==> src/rtl/movavg_stream.sv <==
// Moving sum / average over the last DEPTH accepted samples.
// Circular buffer plus running accumulator; registered output, latency 1.
module movavg_stream #(
    parameter int WL    = 64,
    parameter int DEPTH = 4
) (
    input  logic                            clk,
    input  logic                            reset,
    input  logic                            clear,
    input  logic                            mode,
    input  logic                            in_valid,
    input  logic [WL-1:0]                   din,
    output logic                            out_valid,
    output logic [WL+$clog2(DEPTH)-1:0]     dout,
    output logic                            full
);

    localparam int LOG2D = $clog2(DEPTH);
    localparam int OW    = WL + LOG2D;
    localparam int CW    = LOG2D + 1;

    logic [WL-1:0]    smp_q [DEPTH];
    logic [OW-1:0]    acc_q, acc_d;
    logic [LOG2D-1:0] wptr_q, wptr_d;
    logic [CW-1:0]    cnt_q, cnt_d;
    logic             full_q, full_d;
    logic [OW-1:0]    dout_q, dout_d;
    logic             ov_q, ov_d;
    logic             flush;
    logic             acc_en;
    logic [OW-1:0]    new_sum;

    assign flush  = reset | clear;
    assign acc_en = in_valid & ~flush;

    // Subtract is exact: acc_q always equals the sum of the buffer entries.
    assign new_sum = acc_q + OW'(din) - OW'(smp_q[wptr_q]);

    always_comb begin
        acc_d  = acc_q;
        wptr_d = wptr_q;
        cnt_d  = cnt_q;
        full_d = full_q;
        dout_d = dout_q;
        ov_d   = 1'b0;
        if (acc_en) begin
            acc_d  = new_sum;
            wptr_d = wptr_q + LOG2D'(1);
            ov_d   = 1'b1;
            dout_d = mode ? (new_sum >> LOG2D) : new_sum;
            if (cnt_q != CW'(DEPTH)) begin
                cnt_d = cnt_q + CW'(1);
            end
            if (cnt_q >= CW'(DEPTH - 1)) begin
                full_d = 1'b1;
            end
        end
    end

    always_ff @(posedge clk) begin
        if (flush) begin
            for (int i = 0; i < DEPTH; i++) begin
                smp_q[i] <= '0;
            end
        end else if (acc_en) begin
            smp_q[wptr_q] <= din;
        end
    end

    always_ff @(posedge clk) begin
        if (flush) begin
            acc_q  <= '0;
            wptr_q <= '0;
            cnt_q  <= '0;
            full_q <= 1'b0;
            dout_q <= '0;
            ov_q   <= 1'b0;
        end else begin
            acc_q  <= acc_d;
            wptr_q <= wptr_d;
            cnt_q  <= cnt_d;
            full_q <= full_d;
            dout_q <= dout_d;
            ov_q   <= ov_d;
        end
    end

    assign dout      = dout_q;
    assign out_valid = ov_q;
    assign full      = full_q;

endmodule
==> config.mk <==
export PLATFORM = asap7
export DESIGN_NAME = movavg_stream
export DESIGN_NICKNAME = d
export VERILOG_FILES = /design/src/rtl/movavg_stream.sv
export SDC_FILE = /design/constraint.sdc
export NUM_CORES = 1
export LEC_CHECK = 0
export BUFFER_PORTS_ARGS = -buffer_cell BUFx2_ASAP7_75t_R
export CAP_MARGIN = 15
export CORE_UTILIZATION = 48
export CORNER = WC
export CTS_BUF_LIST = BUFx2_ASAP7_75t_R
export DETAILED_ROUTE_END_ITERATION = 8
export HOLD_SLACK_MARGIN = 8.0
export PLACE_DENSITY_LB_ADDON = 0.15
export SLEW_MARGIN = 25
export SYNTH_ARGS = -nofsm -noshare
export SYNTH_HDL_FRONTEND = slang
export SYNTH_SLANG_ARGS = --single-unit
==> constraint.sdc <==
# times in ps, capacitances in fF
create_clock -name clk -period 3000 [get_ports clk]
set_input_delay 0 -clock clk [delete_from_list [all_inputs] [get_ports clk]]
set_output_delay 0 -clock clk [all_outputs]
set_load 3 [all_outputs]
==> impl_metrics.yaml, run 1 <==
clock_network:
  cts_hold_buffers: 541
  cts_setup_buffers: 0
  cts_root_buffer: "BUFx2"
  h-tree-depth: 3
  insertion_delay_ps: 177
  clk_pin_slew_ps: 44
  cts_buffers: 75
  cts.sinks: 397
  cts_tree: "built"
  clockBufferDepth: 3
  cts_resized: 0
timing:
  worst_slew_pin_slew_ps: 262
  setup_viol: 0
  rsz0062_at_grt: "false"
  slew_headroom_pct: 18.0
  whs_ps: 30.3
  hold_viol: 0
  drv_slew: 0
  finalSetupTns_ps: 0
  fmax_ghz: 0.734
  post-route-period-util_pct: 45.4
  fin_crit_ps: 1363
  fin_ws_ps: 1637
  finClkSkew_ps: 21.1
die:
  num_io_pins: 137
  fp.dieH_um: 29.7
  die_w_um: 29.7
  coreArea_um2: 761
  die_area_um2: 882
  start_util_pct: 48.4
  rows: 102
final_layout:
  fin_nets: 3723
  design_area_um2: 423
  insertedDiodeCount: 0
  finalNonFillerCells: 3899
  area_delta_synth_final_pct: 14.8
  layout_commonest_cell: "BUFx2"
  layout-drive-gt1-share_pct: 44.1
  layout_common_cells: "BUFx2, DFFHQNx1, AO21x1"
  nFillCells: 4130
logic_synthesis:
  async_reset_ff_share_pct: 0
  yosys_register_bits: 397
  synth.avg_cell_area_um2: 0.121
  synth_flop_cell: "DFFHQNx1"
  synthesis.area_um2: 368
  synthCells: 3042
  yosys_warnings: 1
  synth_nets: 3175
  synth.distinct_cells: 47
  ys_seq_area_share_pct: 31.4
hold_path:
  min_path_type: "input pin to flip-flop"
setup_path:
  path_class: "flip-flop to flip-flop"
  worstPathMaxFanout: 58
  required_ps: 3163
  crit_arrival_ps: 1526
  crit_path_end_kind: "flip-flop"
  crit_path_start_kind: "flip-flop"
grt:
  grt_pass1_vias: 27100
  grt_usage_pct: 12.8
  grt_max_degree: 92
  grt_pass1_wl_um: 14500
  overflow: 0
power:
  swShare_pct: 36.0
  p_int_w: 0.000238
  p_per_area_nw_per_um2: 900
  leakagePower_nw: 5300
  p_clk_share_pct: 20.4
  combPwrFrac_pct: 43.9
  worst_ir_drop_vdd_mv: 0.293
  netSwitchingPower_w: 0.000137
  power_frac_seq_pct: 35.7
routing:
  dr.pass1.iters: 6
  drc_errors: 0
  routedWlPerCell_um: 2.48
  ant_nets: 0
  drt_iter0_drc: 792
  num_vias: 29800
  drt_wl_total_um: 9680
  routed_via_density: 7.65
run_status:
  outcome: "finished, final reports clean"
placement:
  io_buffers: 136
  post-dp-hpwl_um: 6470
  routabilityCongestion: 0.606
  dp_cells: 3151
  postPlaceCellArea_um2: 366
  dp_slack_ps: 1692
flow_run:
  drv_cap: 0
sequential cells by signal, summed over array words and instances (netlist names), named ones only:
register	count
acc_q	66
cnt_q	3
dout	66
full	1
out_valid	1
smp_q	256
wptr_q	2
metrics by stage:
| stage | utilization [%] | power [W] |
|---|---|---|
| 2_1_floorplan | - | 0.000272 |
| 3_3_place_gp | 47.8 | 0.000294 |
| 3_5_place_dp | 48.1 | 0.000295 |
| 4_1_cts | 54.5 | 0.000377 |
| 5_1_grt | 55.5 | 0.000393 |
| 6_report | 55.5 | 0.000380 |
cell families after synthesis:
group,after synthesis,share of synthesized area (%)
AOI/OAI and AO/OA,903,26.7
DFF,397,31.4
adders and majority gates,100,4.83
and+or+nand+nor,851,20.7
buffers and inverters,660,10.6
xor gates and xnor gates,131,5.76
critical path, cell delays in order (launching register included):
cell and delay, ps:
DFFHQNx3 161, BUFx5 109, BUFx5 114, NOR2x1 45
AO21x1 41, AO21x1 39, FAx1 161, OA211x2 115
OA211x2 51, OR2x2 41, AO21x1 42, AOI221x1 36
AO21x1 52, AND3x2 61, NOR3x1 27, OR4x1 69
AO222x2 67
layer usage:
metal	wire length [um]	vias to the layer above	track usage, %
M7	0	-	0
M6	19	0	0
M5	258	8	2.71
M4	928	271	2.56
M3	4840	1823	27.1
M2	3640	16500	29.7
M1	-	11200	-
cell usage after synthesis (28+ instances only):
cell type  number  share of area (%)
BUFx2         315                6.2
AOI21x1        32                1.0
MAJx2          36                1.3
AND4x1         28               0.78
OA21x2         53                1.5
OR3x1         118                2.8
AND2x2        104                2.5
OA211x2       272                8.6
NOR2x1        101                2.4
AO21x1        351                8.3
XOR2x2         86                3.7
XNOR2x2        32                1.4
INVx1         328                3.9
OR2x2          48                1.1
DFFHQNx1      397                 31
FAx1           64                3.5
AND3x1        165                3.9
NAND2x1       253                6.0
OAI21x1        95                3.0
power by group through the flow:
stage / Clock, W / Sequential [W] / Combinational (W)
2_1_floorplan: 0 / 0.000140 / 0.000132
3_3_place_gp: 0 / 0.000141 / 0.000154
6_report: 0.0000774 / 0.000136 / 0.000167
5_1_grt: 0.0000832 / 0.000136 / 0.000173
3_5_place_dp: 0 / 0.000141 / 0.000155
4_1_cts: 0.0000778 / 0.000136 / 0.000164
final cells by class:
class	instances	area [um2]	share of cell area (%)
well taps	256	7.46	1.77
flip-flops and latches	397	116	27.4
clock buffers	109	7.95	1.88
inverters	330	14.6	3.45
multi-input cells	1985	213	50.5
repair buffers	801	62.0	14.7
clock inverters	21	1.27	0.300
path summary, 6_finish.rpt:
path	from	to	slack, ps	depth (start not counted)
worst max-delay path	flip-flop	dout[62]	1637	16
worst min-delay path	din[28]	smp_q[3][28]	30	8
worst max register to register	flip-flop	dout[62]	1637	16
worst min register to register	dout[1]	dout[1]	86	1
No activity file was read; power rests on OpenSTA's default activity.
==> inputs of run 2 (changes only) <==
==> constraint.sdc (replaced) <==
# times in ps, capacitances in fF
create_clock -name clk -period 1272 [get_ports clk]
set_input_delay 0 -clock clk [delete_from_list [all_inputs] [get_ports clk]]
set_output_delay 0 -clock clk [all_outputs]
set_load 3 [all_outputs]
==> run 2 against run 1 <==
Effect of this change: setup slack got worse by 1500 ps; first-iteration DRC count decreased by 4.5%; design area decreased by 0.56%; die area unchanged; clock skew increased by 0.42 ps; count of clock-buffer cells in the layout increased by 6; sequential power increased by 130%; combinational power increased by 130%; non-clock buffer count decreased by 18.
==> impl_metrics.yaml, run 2 (synthesized netlist as in run 1, its figures left out) <==
clock_network:
  cts.sinks: 397
  cts_root_buffer: "BUFx2"
  clockBufferDepth: 3
  h-tree-depth: 3
  cts_buffers: 77
  cts_tree: "built"
  insertion_delay_ps: 181
  clk_pin_slew_ps: 40
timing:
  fmax_ghz: 0.874
  hold_viol: 0
  finClkSkew_ps: 21.5
  setup_viol: 0
  fin_ws_ps: 128
  post-route-period-util_pct: 90.0
  worst_slew_pin_slew_ps: 243
  finalSetupTns_ps: 0
  drv_slew: 0
  fin_crit_ps: 1144
  rsz0062_at_grt: "false"
  slew_headroom_pct: 24.2
routing:
  top_layer: "M5"
  routed_via_density: 7.67
  wl_m2_um: 3590
  drc_errors: 0
  routedWlPerCell_um: 2.47
  num_vias: 29800
  ant_nets: 0
  dr.pass1.iters: 4
  drt_wl_total_um: 9600
  drt_iter0_drc: 756
  m3WireLength_um: 4890
  wl_m4_um: 887
placement:
  postPlaceCellArea_um2: 365
  post-dp-hpwl_um: 6280
  routabilityCongestion: 0.623
  io_buffers: 136
  dp_cells: 3145
  dp_slack_ps: 163
final_layout:
  largest_reg_flops: 256
  finalNonFillerCells: 3882
  fin_nets: 3707
  fin_util_pct: 55.2
  multi_input_area_um2: 213
  seqCellArea_um2: 116
  area_delta_synth_final_pct: 14.1
  layout-drive-gt1-share_pct: 43.9
  design_area_um2: 420
  nFillCells: 4146
  layout_common_cells: "BUFx2, DFFHQNx1, AO21x1"
  regMostFlops: "smp_q"
  layout_commonest_cell: "BUFx2"
  insertedDiodeCount: 0
die:
  num_io_pins: 137
  fp.dieH_um: 29.7
  start_util_pct: 48.4
  coreArea_um2: 761
  die_area_um2: 882
  die_w_um: 29.7
  rows: 102
grt:
  grt_max_degree: 99
  grt_pass1_vias: 27400
  grt_pass1_wl_um: 14500
  grt_usage_pct: 12.7
  overflow: 0
setup_path:
  worstPathMaxFanout: 61
  required_ps: 1412
  crit_path_start_kind: "flip-flop"
  crit_path_end_kind: "flip-flop"
  path_class: "flip-flop to flip-flop"
  cpMaxStageDelayCell: "FAx1"
  cpPeakStageDelay_ps: 160
  worstPathCellList: "INVx6 > BUFx6f > NAND2x1 > OA211x2 > AO21x1 > FAx1 > OA211x2 > OA31x2 > OA31x2 > AO21x1 > OR5x1 > AO21x1 > AND2x2 > XNOR2x1 > OA211x2 > AOI211x1"
  crit_arrival_ps: 1285
power:
  p_clk_share_pct: 20.8
  combPwrFrac_pct: 43.3
  netSwitchingPower_w: 0.000322
  p_int_w: 0.000563
  swShare_pct: 36.2
  power_frac_seq_pct: 35.8
  leakagePower_nw: 5240
  worst_ir_drop_vdd_mv: 0.773
  p_per_area_nw_per_um2: 2120
run_status:
  outcome: "finished, final reports clean"
flow_run:
  drv_cap: 0
hold_path:
  min_path_type: "input pin to flip-flop"
[run 2: layout make-up]
type	count	share of cell area, %
sequential	397	27.6
multi-input combinational	1985	50.8
inverter	330	3.48
clock inverter	16	0.229
tap	256	1.78
clock buffer	115	2.00
timing repair buffer	783	14.2
[run 2: metrics by stage]
step / hold slack (ps) / power [W]
after detailed placement: 45.5 / 0.000689
after floorplan: 12.7 / 0.000636
after global routing: 8.14 / 0.000918
final: 29.9 / 0.000890
after CTS: 8.58 / 0.000883
after global placement: 45.6 / 0.000687
[run 2: routing by layer]
layer,up-vias,track usage [%]
M7,-,0
M6,0,0
M5,0,2.60
M4,239,2.30
M3,1706,27.4
M2,16600,29.2
M1,11200,-
[run 2: repair_timing]
action | 4_1_cts | 5_1_grt
setup buffers | 0 | 0
hold buffers | 537 | 55
hold endpoints to repair | 343 | 86
[run 2: worst paths after layout]
kind	start	to	slack, ps	cells past startpoint
worst max register to register	flip-flop	dout[49]	128	16
worst max-delay path	flip-flop	dout[49]	128	16
worst min-delay path	din[37]	smp_q[2][37]	30	9
worst min register to register	dout[15]	dout[15]	86	1
[run 2: power groups by stage]
stage	Clock (W)	Combinational (W)	Sequential (W)
2_1_floorplan	0	0.000307	0.000329
3_3_place_gp	0	0.000357	0.000330
3_5_place_dp	0	0.000358	0.000331
4_1_cts	0.000186	0.000379	0.000319
5_1_grt	0.000198	0.000400	0.000319
6_report	0.000186	0.000386	0.000319
[run 2: critical path: cells and delay by family (launching register included)]
kind	cells	cell delay, ps
DFF	1	131
adders and majority gates	1	160
and+or+nand+nor	3	130
AOI/OAI and AO/OA	9	472
buffers and inverters	2	141
xor gates and xnor gates	1	40
